### config.mk
export PLATFORM = asap7
export DESIGN_NAME = rptr_empty
export DESIGN_NICKNAME = d
export VERILOG_FILES = /design/src/rtl/async_fifo_pkg.sv /design/src/rtl/gray_sync.sv /design/src/rtl/rptr_empty.sv
export SDC_FILE = /design/constraint.sdc
export NUM_CORES = 1
export LEC_CHECK = 0
export ABC_CLOCK_PERIOD_IN_PS = 651
export BUFFER_PORTS_ARGS = -buffer_cell BUFx2_ASAP7_75t_R
export CORE_MARGIN = 1
export CORE_UTILIZATION = 40
export CORNER = BC
export CTS_CLUSTER_DIAMETER = 5
export DETAILED_ROUTE_END_ITERATION = 10
export PLACE_DENSITY = 0.59
export SLEW_MARGIN = 10
export SYNTH_ARGS = -nofsm -noshare
export SYNTH_HDL_FRONTEND = slang
export SYNTH_HIERARCHICAL = 1
export SYNTH_MINIMUM_KEEP_SIZE = 0
export SYNTH_SLANG_ARGS = --single-unit
### constraint.sdc
# times in ps, capacitances in fF
create_clock -name rd_clk_i -period 651 [get_ports rd_clk_i]
set_clock_uncertainty 20 [all_clocks]
set_input_delay 65.1 -clock rd_clk_i [delete_from_list [all_inputs] [get_ports rd_clk_i]]
set_output_delay 65.1 -clock rd_clk_i [all_outputs]
set_load 2 [all_outputs]
### src/rtl/async_fifo_pkg.sv
// Shared helpers for the async FIFO pointer blocks: Gray/binary conversion and synchroniser limits.
// Functions work on a fixed wide word; callers zero-extend narrower pointers and truncate the result.
package async_fifo_pkg;

    localparam int FIFO_SYNC_STAGES_MIN = 2;
    localparam int FIFO_PTR_MAX_W       = 32;

    typedef logic [FIFO_PTR_MAX_W-1:0] fifo_word_t;

    function automatic fifo_word_t bin2gray(input fifo_word_t bin);
        return bin ^ (bin >> 1);
    endfunction

    // Zero-extended upper bits leave the result unchanged, so any width up to the max fits.
    function automatic fifo_word_t gray2bin(input fifo_word_t gray);
        fifo_word_t bin;
        bin = '0;
        for (int i = 0; i < FIFO_PTR_MAX_W; i++) begin
            bin[i] = ^(gray >> i);
        end
        return bin;
    endfunction

endpackage

### src/rtl/gray_sync.sv
// N-stage flop synchroniser for a Gray-coded bus; asynchronous active-high reset clears every stage.
module gray_sync #(
    parameter int WIDTH  = 6,
    parameter int STAGES = 2
) (
    input  logic             clk_i,
    input  logic             rst_i,
    input  logic [WIDTH-1:0] d_i,
    output logic [WIDTH-1:0] q_o
);

    logic [STAGES-1:0][WIDTH-1:0] sync_q;
    logic [STAGES-1:0][WIDTH-1:0] sync_d;

    // Pure shift chain: nothing sits between stages.
    always_comb begin
        sync_d = {sync_q[STAGES-2:0], d_i};
    end

    always_ff @(posedge clk_i or posedge rst_i) begin
        if (rst_i) begin
            sync_q <= '0;
        end else begin
            sync_q <= sync_d;
        end
    end

    assign q_o = sync_q[STAGES-1];

endmodule

### src/rtl/rptr_empty.sv
// Read-side pointer, empty flag and fill count of the async FIFO (write pointer synchronised into rd_clk_i).
// Define ASYNC_FIFO_AEMPTY_EN to add the registered almost-empty output rd_aempty_o.
module rptr_empty
    import async_fifo_pkg::*;
#(
    parameter int PTR_WIDTH   = 5,
    parameter int SYNC_STAGES = 2,
    parameter int AEMPTY_TH   = 2
) (
    input  logic                 rd_clk_i,
    input  logic                 rst_i,
    input  logic                 rd_en_i,
    input  logic [PTR_WIDTH:0]   wptr_gray_i,
    output logic [PTR_WIDTH:0]   rptr_gray_o,
    output logic [PTR_WIDTH-1:0] rd_addr_o,
    output logic                 rd_empty_o,
    output logic [PTR_WIDTH:0]   rd_cnt_o
`ifdef ASYNC_FIFO_AEMPTY_EN
    ,
    output logic                 rd_aempty_o
`endif
);

    typedef logic [PTR_WIDTH:0] ptr_t;

    if (SYNC_STAGES < FIFO_SYNC_STAGES_MIN || SYNC_STAGES > 3 || AEMPTY_TH < 0) begin : g_bad_cfg
        $error("rptr_empty: illegal parameter value");
    end

    ptr_t wptr_gray_s;
    ptr_t rptr_bin_q,  rptr_bin_d;
    ptr_t rptr_gray_q, rptr_gray_d;
    ptr_t rd_cnt_q,    rd_cnt_d;
    logic rd_empty_q,  rd_empty_d;
    logic rd_ok;

    gray_sync #(
        .WIDTH  (PTR_WIDTH + 1),
        .STAGES (SYNC_STAGES)
    ) u_wptr_sync (
        .clk_i (rd_clk_i),
        .rst_i (rst_i),
        .d_i   (wptr_gray_i),
        .q_o   (wptr_gray_s)
    );

    // Read advance and the newly synchronised write pointer both feed the same _d values.
    always_comb begin
        rd_ok       = rd_en_i & ~rd_empty_q;
        rptr_bin_d  = rptr_bin_q + ptr_t'(rd_ok);
        rptr_gray_d = ptr_t'(bin2gray(fifo_word_t'(rptr_bin_d)));
        rd_empty_d  = (rptr_gray_d == wptr_gray_s);
        rd_cnt_d    = ptr_t'(gray2bin(fifo_word_t'(wptr_gray_s))) - rptr_bin_d;
    end

    always_ff @(posedge rd_clk_i or posedge rst_i) begin
        if (rst_i) begin
            rptr_bin_q  <= '0;
            rptr_gray_q <= '0;
            rd_empty_q  <= 1'b1;
            rd_cnt_q    <= '0;
        end else begin
            rptr_bin_q  <= rptr_bin_d;
            rptr_gray_q <= rptr_gray_d;
            rd_empty_q  <= rd_empty_d;
            rd_cnt_q    <= rd_cnt_d;
        end
    end

    assign rptr_gray_o = rptr_gray_q;
    assign rd_addr_o   = rptr_bin_q[PTR_WIDTH-1:0];
    assign rd_empty_o  = rd_empty_q;
    assign rd_cnt_o    = rd_cnt_q;

`ifdef ASYNC_FIFO_AEMPTY_EN
    localparam ptr_t AEMPTY_TH_P = ptr_t'(AEMPTY_TH);

    logic rd_aempty_q, rd_aempty_d;

    always_comb begin
        rd_aempty_d = (rd_cnt_d <= AEMPTY_TH_P);
    end

    always_ff @(posedge rd_clk_i or posedge rst_i) begin
        if (rst_i) begin
            rd_aempty_q <= 1'b1;
        end else begin
            rd_aempty_q <= rd_aempty_d;
        end
    end

    assign rd_aempty_o = rd_aempty_q;
`endif

endmodule

==> results.yml, run 1 <==
status:
  outcome: "complete, no violations"
timing:
  setup-violations-final: 0
  total_neg_setup_slack_ps: 0
  fmaxAchievable_mhz: 3230
  relSlewSlack: 0.633
  post-route-period-util: 0.476
  unrepaired_setup_endpoints_after_global_routing: "no"
  timing.final.ws_setup_ps: 341
  finalCriticalPeriod_ps: 310
  hold_ws_ps: 5.08
  slew_viol_final: 0
  timing.final.hold_violations: 0
  worst_slew_pin_slew_ps: 118
power_and_ir_drop:
  irDropWorstVdd_mv: 2.20
  power_switching_share: 0.350
  clock_power_share: 0.129
  share_seq_of_total_power: 0.291
  total_switching_power_mw: 0.143
  power.density_nw_per_um2: 14100
  leakage_nw: 14.7
  intPower_mw: 0.266
  power.share.combinational: 0.581
finish:
  post_route_cells_drive_above_1_share: 0.413
  regArea_um2: 11.4
  final_core_utilization: 0.506
  area_delta_synth_final_pct: 23.0
  final_net_count: 222
  filler_cell_count: 325
  num_antenna_cells: 0
  multi_input_area_um2: 9.89
worst_setup_path:
  cp-start-kind: "flip-flop"
  critical_path.endpoint_type: "flip-flop"
  crit_path_max_fanout: 7
  setup.worst_path.class: "flip-flop to flip-flop"
  cp_data_arrival_time_ps: 314
  cp_data_required_time_ps: 656
route:
  via_density_per_instance: 5.02
  routed_wire_length_per_instance_um: 1.25
  drc: 0
  dr.pass1.iters: 3
  drt_iter0_markers: 37
  routedLengthm2_um: 136
  wl_m3_um: 160
  postRouteWirelength_um: 335
  num_vias: 1351
  route.antenna.remaining_nets: 0
  m4RoutedLength_um: 24
  top_signal_layer_used: "M5"
placement:
  gpl.final_weighted_congestion: 0.507
  preCtsSetupSlack_ps: 343
  port_buffers: 26
  hpwl_after_dpl_um: 268
grt:
  gr-total-overflow: 0
  largest_net_degree_at_the_start_of_global_routing: 19
  grt_pass1_wl_um: 576
  grt_util_all_layers: 0.0475
  first_global_vias: 1260
synthesis:
  yosysWarningCount: 33
  synth_top_flop_cell: "DFFASRHQNx1_ASAP7_75t_R"
  syn-cell-area_um2: 23.7
  asyncSetResetFlopFracSynth: 1.00
  postSynthCellCount: 152
  post-synth-top-area-fraction: 0.481
  synth.distinct_cells: 29
  synth_top_cells_by_area: "DFFASRHQNx1_ASAP7_75t_R, XNOR2x2_ASAP7_75t_R, INVx1_ASAP7_75t_R"
  yosys.area.top_type: "DFFASRHQNx1_ASAP7_75t_R"
  syn_avg_cell_area_um2: 0.156
  synth-seq-cells: 30
  yosysSeqAreaShare: 0.481
cts:
  cts.sinks: 30
  path_clk_slew_ps: 20
  worst_skew_pair.late_latency_ps: 37
  tritoncts.num_buffers: 5
  holdBufCountCts: 0
  ctsResizeCount: 0
  clock_tree.htree_level_count: 2
  clock-root-buffer: "BUFx2_ASAP7_75t_R"
  tritoncts_clock_tree: "built"
  postCtsSetupRepairBufs: 0
  clock_tree.buffer_depth: 2
die:
  core_area_um2: 57.6
  die_h_um: 9.69
  io-pin-count: 27
  total_number_of_placement_rows: 28
  initial_core_util: 0.411
  die-area_um2: 93.9
  die_w_um: 9.69
min_path:
  worst_hold_path_type: "input pin to flip-flop"
job:
  cap_viol_max_count: 0
==> placed cells by master (no fill, tap or decap), types with 4 or more instances in the layout <==
cell type	instances
AND2x2_ASAP7_75t_R	4
AO21x1_ASAP7_75t_R	5
BUFx2_ASAP7_75t_R	32
DFFASRHQNx1_ASAP7_75t_R	30
INVx1_ASAP7_75t_R	28
INVx3_ASAP7_75t_R	13
NAND2x1_ASAP7_75t_R	4
NOR2x1_ASAP7_75t_R	5
OR3x1_ASAP7_75t_R	5
TIEHIx1_ASAP7_75t_R	30
XNOR2x1_ASAP7_75t_R	4
XNOR2x2_ASAP7_75t_R	24
==> final cells by class <==
cell class / instances / area share
tie: 30 / 0.0451
sequential: 30 / 0.391
inverter: 41 / 0.0746
multi-input combinational: 78 / 0.340
tap: 56 / 0.0561
clock buffer: 8 / 0.0290
timing repair buffer: 26 / 0.0651
==> metal layers <==
metal | vias to the layer above | GRT usage
M6 | 0 | 0
M1 | 539 | -
M5 | 0 | 0.0220
M2 | 747 | 0.0994
M3 | 46 | 0.0891
M4 | 19 | 0.0236
M7 | - | 0
==> sequential cells by signal, summed over array words and instances (netlist names) <==
register            cells
rd_cnt_o                6
rptr_bin_q              6
u_wptr_sync/q_o         6
u_wptr_sync/sync_d      6
rptr_gray_o             5
rd_empty_o              1
==> worst max-delay path, stage by stage, from the launching register on <==
cell	delay [ps]
DFFASRHQNx1_ASAP7_75t_R	47
INVx3_ASAP7_75t_R	10
XNOR2x1_ASAP7_75t_R	24
XNOR2x2_ASAP7_75t_R	39
XNOR2x1_ASAP7_75t_R	22
XNOR2x2_ASAP7_75t_R	31
NAND2x1_ASAP7_75t_R	11
FAx1_ASAP7_75t_R	22
OR2x2_ASAP7_75t_R	22
MAJx2_ASAP7_75t_R	20
NAND2x1_ASAP7_75t_R	8
XNOR2x2_ASAP7_75t_R	21
==> worst paths after layout <==
check | depth (start not counted) | slack (ps) | end | startpoint
worst max-delay path | 11 | 341 | rd_cnt_o[4] | u_wptr_sync/q_o[4]
worst min-delay path | 1 | 5 | u_wptr_sync/sync_d[7] | wptr_gray_i[1]
worst max register to register | 11 | 341 | rd_cnt_o[4] | u_wptr_sync/q_o[4]
worst min register to register | 1 | 11 | u_wptr_sync/q_o[3] | u_wptr_sync/sync_d[9]
max in group asynchronous | 2 | 525 | rd_empty_o | rst_i
min in group asynchronous | 2 | 10 | u_wptr_sync/sync_d[6] | rst_i
==> per-stage QoR <==
step	power [mW]	area, um^2	cells
floorplan	0.324	24.9	180
global placement	0.360	28.3	261
detailed placement	0.361	28.3	261
CTS	0.413	29.1	269
global route	0.425	29.1	269
finish	0.409	29.1	269
==> cell usage after synthesis (4+ instances only) <==
cell	number
DFFASRHQNx1_ASAP7_75t_R	30
INVx1_ASAP7_75t_R	28
OR3x1_ASAP7_75t_R	5
AND2x2_ASAP7_75t_R	4
NOR2x1_ASAP7_75t_R	5
INVx3_ASAP7_75t_R	13
XNOR2x1_ASAP7_75t_R	4
AO21x1_ASAP7_75t_R	5
XNOR2x2_ASAP7_75t_R	24
NAND2x1_ASAP7_75t_R	4
==> cell families (layout without fill, tap and decap cells) <==
family	after synthesis	count (layout)	share of synthesized area
AOI/OAI and AO/OA	17	17	0.0807
adders and majority gates	3	3	0.0197
buffers and inverters	42	75	0.0980
other	2	30	0.00370
and+or+nand+nor	28	28	0.112
DFF	30	30	0.481
xor gates and xnor gates	30	30	0.206
==> power groups by stage <==
stage | Combinational [mW] | Sequential [mW] | Clock (mW)
floorplan | 0.206 | 0.117 | 0
global route | 0.248 | 0.121 | 0.0556
CTS | 0.240 | 0.119 | 0.0538
finish | 0.238 | 0.119 | 0.0526
detailed placement | 0.239 | 0.121 | 0
global placement | 0.239 | 0.121 | 0
Note: power is estimated with default switching activity, not from simulation.
==> run 2, diff against run 1 <==
--- a/config.mk
+++ b/config.mk
@@ -5,7 +5,7 @@
 export SDC_FILE = /design/constraint.sdc
 export NUM_CORES = 1
 export LEC_CHECK = 0
-export ABC_CLOCK_PERIOD_IN_PS = 651
+export ABC_CLOCK_PERIOD_IN_PS = 285
 export BUFFER_PORTS_ARGS = -buffer_cell BUFx2_ASAP7_75t_R
 export CORE_MARGIN = 1
 export CORE_UTILIZATION = 40
==> constraint.sdc (replaced) <==
# times in ps, capacitances in fF
create_clock -name rd_clk_i -period 285 [get_ports rd_clk_i]
set_clock_uncertainty 20 [all_clocks]
set_input_delay 28.5 -clock rd_clk_i [delete_from_list [all_inputs] [get_ports rd_clk_i]]
set_output_delay 28.5 -clock rd_clk_i [all_outputs]
set_load 2 [all_outputs]
==> run 2 against run 1 <==
  * Clock-buffer cell count decreased by 1
  * Sequential cell count unchanged
  * Final area increased by 9.0%
  * Highest routed layer unchanged
  * First-iteration DRC count increased by 16%
  * Largest cell class unchanged
  * Routed wire length increased by 10%
  * Sequential share of layout area decreased by 3.2 points
==> results.yml, run 2 (synthesis gave the netlist of run 1 again) <==
finish:
  most_frequent_standard_cell_in_the_layout_excluding_fill_and_tap_cells: "BUFx2_ASAP7_75t_R"
  final_net_count: 255
  filler_cell_count: 322
  post_route_cells_drive_above_1_share: 0.494
  final_area_um2: 31.7
  area_delta_synth_final_pct: 34.1
  layout.cells.most_common_list: "BUFx2_ASAP7_75t_R, DFFASRHQNx1_ASAP7_75t_R, TIEHIx1_ASAP7_75t_R, INVx1_ASAP7_75t_R, XNOR2x2_ASAP7_75t_R"
  layoutNonFillerInstCount: 301
  final_core_utilization: 0.551
  num_antenna_cells: 0
timing:
  finalCriticalPeriod_ps: 283
  fmaxAchievable_mhz: 3540
  total_neg_setup_slack_ps: 0
  unrepaired_setup_endpoints_after_global_routing: "yes"
  setup-violations-final: 0
  worst_slew_pin_slew_ps: 46.1
  timing.final.hold_violations: 0
  timing.final.ws_setup_ps: 2.43
  post-route-period-util: 0.991
  hold_ws_ps: 2.88
  relSlewSlack: 0.856
  slew_viol_final: 0
route:
  route.antenna.remaining_nets: 0
  dr.pass1.iters: 2
  routedLengthm2_um: 137
  num_vias: 1503
  drt_iter0_markers: 43
  via_density_per_instance: 4.99
  drc: 0
  wl_m3_um: 198
  m4RoutedLength_um: 22
  postRouteWirelength_um: 370
  routed_wire_length_per_instance_um: 1.23
worst_setup_path:
  setup_slack_on_the_worst_flop_to_flop_path_ps: 2
  critical_path.endpoint_type: "flip-flop"
  cp-start-kind: "flip-flop"
  setup.worst_path.class: "flip-flop to flip-flop"
  crit_path_max_fanout: 3
  cp_data_required_time_ps: 288
  cp_data_arrival_time_ps: 286
cts:
  tritoncts.num_buffers: 5
  clock_tree.buffer_depth: 2
  clock-root-buffer: "BUFx2_ASAP7_75t_R"
  tritoncts_clock_tree: "built"
  clock_tree.htree_level_count: 2
  worst_skew_pair.late_latency_ps: 36
  cts.sinks: 30
  path_clk_slew_ps: 19
placement:
  gpl.final_weighted_congestion: 0.507
  dp.cells: 268
  hpwl_after_dpl_um: 284
  postPlaceCellArea_um2: 28.9
  port_buffers: 26
  preCtsSetupSlack_ps: 4.12
status:
  outcome: "complete, no violations"
die:
  die_w_um: 9.69
  die-area_um2: 93.9
  io-pin-count: 27
  total_number_of_placement_rows: 28
  core_area_um2: 57.6
  initial_core_util: 0.411
  die_h_um: 9.69
grt:
  gr_peak_layer: "M3"
  grt.m2_usage: 0.0984
  largest_net_degree_at_the_start_of_global_routing: 19
  grt_pass1_wl_um: 632
  first_global_vias: 1451
  grt_util_all_layers: 0.0520
  gr-total-overflow: 0
  gr-usage-m4: 0.0240
  use_m3: 0.111
power_and_ir_drop:
  totalPowerFinal_mw: 0.969
  irDropWorstVdd_mv: 4.85
  leakage_nw: 16.5
  power.density_nw_per_um2: 30500
min_path:
  worst_hold_path_type: "input pin to asynchronous set/reset pin"
job:
  cap_viol_max_count: 0
[run 2: path summary, 6_finish.rpt]
path,depth (start not counted),end,from
max,11,rd_cnt_o[4],u_wptr_sync/q_o[4]
min,4,rptr_bin_q[5],rst_i
max reg2reg,11,rd_cnt_o[4],u_wptr_sync/q_o[4]
min reg2reg,1,u_wptr_sync/q_o[3],u_wptr_sync/sync_d[9]
max in group asynchronous,4,rd_empty_o,rst_i
min in group rd_clk_i,4,u_wptr_sync/sync_d[6],wptr_gray_i[0]
[run 2: final cells by class]
class	instances	area, um^2	area share
Tap cell	56	1.63	0.0514
Tie cell	30	1.31	0.0413
Inverter	41	2.17	0.0684
Timing Repair Buffer	59	4.48	0.141
Sequential cell	30	11.4	0.358
Multi-Input combinational cell	78	9.94	0.313
Clock buffer	7	0.831	0.0262
[run 2: where the power goes]
group          internal [mW]  switching, mW  total (mW)
Combinational          0.334          0.245       0.579
Clock                 0.0707         0.0525       0.123
Sequential             0.229         0.0384       0.267
Total                  0.633          0.336       0.969
[run 2: per-layer routing]
metal | vias up | part of all wire
M6 | 0 | 0
M2 | 831 | 0.37
M3 | 50 | 0.54
M4 | 18 | 0.059
M1 | 604 | -
M7 | - | 0
M5 | 0 | 0.030
[run 2: what timing repair did]
action	4_1_cts	5_1_grt
setup buffers	0	5
hold buffers	21	0
endpoints found under the setup margin	0	1
gates resized for setup	0	1
hold endpoints to repair	36	0
[run 2: critical path, cell delays in order, from the launching register on]
cell and delay, ps:
DFFASRHQNx1_ASAP7_75t_R 47, INVx3_ASAP7_75t_R 9, XNOR2x1_ASAP7_75t_R 18, XNOR2x2_ASAP7_75t_R 25, XNOR2x1_ASAP7_75t_R 18, XNOR2x2_ASAP7_75t_R 30, NAND2x2_ASAP7_75t_R 11, FAx1_ASAP7_75t_R 19
OR2x2_ASAP7_75t_R 23, MAJx2_ASAP7_75t_R 20, NAND2x1_ASAP7_75t_R 9, XNOR2x2_ASAP7_75t_R 21
==> run 3, diff against run 2 <==
--- a/config.mk
+++ b/config.mk
@@ -5,14 +5,14 @@
 export SDC_FILE = /design/constraint.sdc
 export NUM_CORES = 1
 export LEC_CHECK = 0
-export ABC_CLOCK_PERIOD_IN_PS = 285
+export ABC_CLOCK_PERIOD_IN_PS = 250
 export BUFFER_PORTS_ARGS = -buffer_cell BUFx2_ASAP7_75t_R
 export CORE_MARGIN = 1
 export CORE_UTILIZATION = 40
 export CORNER = BC
 export CTS_CLUSTER_DIAMETER = 5
 export DETAILED_ROUTE_END_ITERATION = 10
-export PLACE_DENSITY = 0.59
+export PLACE_DENSITY = 0.61
 export SLEW_MARGIN = 10
 export SYNTH_ARGS = -nofsm -noshare
 export SYNTH_HDL_FRONTEND = slang
==> constraint.sdc (replaced) <==
# times in ps, capacitances in fF
create_clock -name rd_clk_i -period 250 [get_ports rd_clk_i]
set_clock_uncertainty 20 [all_clocks]
set_input_delay 25 -clock rd_clk_i [delete_from_list [all_inputs] [get_ports rd_clk_i]]
set_output_delay 25 -clock rd_clk_i [all_outputs]
set_load 2 [all_outputs]
==> run 3 against run 2 <==
  * The run now ends with negative setup slack unresolved
  * Via count increased by 4.5%
  * Clock power is 12% higher
  * Worst setup slack got worse by 32 ps
  * Critical endpoint unchanged
  * Largest cell class unchanged
  * Largest power group unchanged
==> results.yml, run 3 (synthesis gave the netlist of run 1 again) <==
status:
  outcome: "finished with violations"
  violated_checks: "negative setup slack"
grt:
  first_global_vias: 1548
  grt_pass1_wl_um: 676
  largest_net_degree_at_the_start_of_global_routing: 19
  gr-total-overflow: 0
  grt_util_all_layers: 0.0554
route:
  routedLengthm2_um: 140
  postRouteWirelength_um: 386
  dr.pass1.iters: 2
  drc: 0
  route.antenna.remaining_nets: 0
  m4RoutedLength_um: 21
  via_density_per_instance: 4.91
  num_vias: 1570
  wl_m3_um: 213
  routed_wire_length_per_instance_um: 1.21
  drt_iter0_markers: 28
worst_setup_path:
  cp-start-kind: "flip-flop"
  critical_path.startpoint: "u_wptr_sync/q_o[5]"
  setup.worst_path.class: "flip-flop to flip-flop"
  critical_path.endpoint_type: "flip-flop"
  worst_r2r_startpoint: "u_wptr_sync/q_o[5]"
  cp_data_required_time_ps: 253
  setup.worst_path.end: "rd_cnt_o[4]"
  critical-path-max-stage-delay_ps: 48
  cp_data_arrival_time_ps: 283
  crit-reg2reg-capture: "rd_cnt_o[4]"
  number_of_cells_on_the_worst_reg_to_reg_path: 11
  path_cells: "INVx3 -> XNOR2x1 -> XNOR2x2 -> XNOR2x1 -> XNOR2x2 -> NAND2x1 -> FAx1 -> OR2x2 -> MAJx2 -> NAND2x1 -> XNOR2x2"
  critPathSlowestCell: "DFFASRHQNx1_ASAP7_75t_R"
  crit_path_max_fanout: 3
  crit_path_top_cell_by_count: "XNOR2x2_ASAP7_75t_R"
  setup_slack_on_the_worst_flop_to_flop_path_ps: -29
cts:
  path_clk_slew_ps: 21
  clock-root-buffer: "BUFx2_ASAP7_75t_R"
  tritoncts.num_buffers: 5
  worst_skew_pair.late_latency_ps: 37
  cts.sinks: 30
  clock_tree.htree_level_count: 2
  clock_tree.buffer_depth: 2
  tritoncts_clock_tree: "built"
timing:
  hold_ws_ps: 1.96
  setup-violations-final: 2
  slew_viol_final: 0
  timing.final.ws_setup_ps: -29.4
  worst_slew_pin_slew_ps: 46.3
  finalCriticalPeriod_ps: 279
  timing.final.hold_violations: 0
  fmaxAchievable_mhz: 3580
  post-route-period-util: 1.12
  total_neg_setup_slack_ps: -49.6
  unrepaired_setup_endpoints_after_global_routing: "yes"
  relSlewSlack: 0.855
finish:
  post_route_cells_drive_above_1_share: 0.527
  most_frequent_standard_cell_in_the_layout_excluding_fill_and_tap_cells: "BUFx2_ASAP7_75t_R"
  layout.cells.most_common_list: "BUFx2_ASAP7_75t_R, DFFASRHQNx1_ASAP7_75t_R, TIEHIx1_ASAP7_75t_R, INVx1_ASAP7_75t_R, XNOR2x2_ASAP7_75t_R"
  final_net_count: 273
  filler_cell_count: 312
  final_core_utilization: 0.576
  num_antenna_cells: 0
  final_area_um2: 33.2
  area_delta_synth_final_pct: 40.2
die:
  die_h_um: 9.69
  die-area_um2: 93.9
  initial_core_util: 0.411
  core_area_um2: 57.6
  die_w_um: 9.69
  io-pin-count: 27
  total_number_of_placement_rows: 28
power_and_ir_drop:
  power_switching_share: 0.338
  power.share.combinational: 0.621
  irDropWorstVdd_mv: 6.04
  leakage_nw: 17.5
  share_seq_of_total_power: 0.260
  total_switching_power_mw: 0.390
  intPower_mw: 0.763
  clock_power_share: 0.119
  power.density_nw_per_um2: 34800
placement:
  gpl.final_weighted_congestion: 0.499
  port_buffers: 26
  hpwl_after_dpl_um: 292
  postPlaceCellArea_um2: 29.7
  preCtsSetupSlack_ps: -26.7
job:
  cap_viol_max_count: 0
min_path:
  worst_hold_path_type: "input pin to flip-flop"
[run 3: final cells by class]
| class | count | area, um^2 | area share |
|---|---|---|---|
| multi-input combinational | 78 | 9.89 | 0.298 |
| tap | 56 | 1.63 | 0.0492 |
| tie | 30 | 1.31 | 0.0396 |
| sequential | 30 | 11.4 | 0.343 |
| inverter | 41 | 2.17 | 0.0655 |
| timing repair buffer | 77 | 5.95 | 0.179 |
| clock buffer | 8 | 0.846 | 0.0255 |
[run 3: power groups by stage]
stage	Combinational, mW	Clock (mW)	Sequential (mW)
global placement	0.673	0	0.307
finish	0.716	0.138	0.300
detailed placement	0.677	0	0.307
floorplan	0.537	0	0.306
global route	0.748	0.145	0.303
CTS	0.687	0.140	0.302
[run 3: metrics by stage]
stage,power [mW],std cells
CTS,1.13,314
detailed placement,0.984,277
global route,1.20,320
floorplan,0.842,180
global placement,0.980,277
finish,1.15,320
[run 3: repair_timing]
item                                    in CTS  in global routing
endpoints found under the setup margin       2                  4
hold buffers                                28                  0
pin swaps                                    0                  6
setup buffers                                1                  6
hold endpoints to repair                    36                  0
resized for setup                            0                  0
cloned                                       0                  0
[run 3: metal layers]
layer	part of all wire	track usage
M7	0	0
M6	0	0
M5	0.028	0.0180
M4	0.054	0.0245
M3	0.55	0.120
M2	0.36	0.107
[run 3: worst min path at each step]
stage / cells after the start / to / from / slack, ps
2_1_floorplan: 0 / u_wptr_sync/sync_d[10] / wptr_gray_i[4] / -5
3_3_place_gp: 1 / u_wptr_sync/sync_d[9] / wptr_gray_i[3] / 6
3_5_place_dp: 1 / u_wptr_sync/sync_d[9] / wptr_gray_i[3] / 6
4_1_cts: 4 / rptr_bin_q[1] / rd_en_i / 3
5_1_grt: 4 / rptr_bin_q[1] / rd_en_i / 2
6_report: 4 / rptr_bin_q[1] / rd_en_i / 2
[run 3: critical path: cells and delay by family (launching register included)]
kind                       cells  cell delay [ps]
xor gates and xnor gates       5              109
DFF                            1               48
and+or+nand+nor                3               40
adders and majority gates      2               39
buffers and inverters          1                9
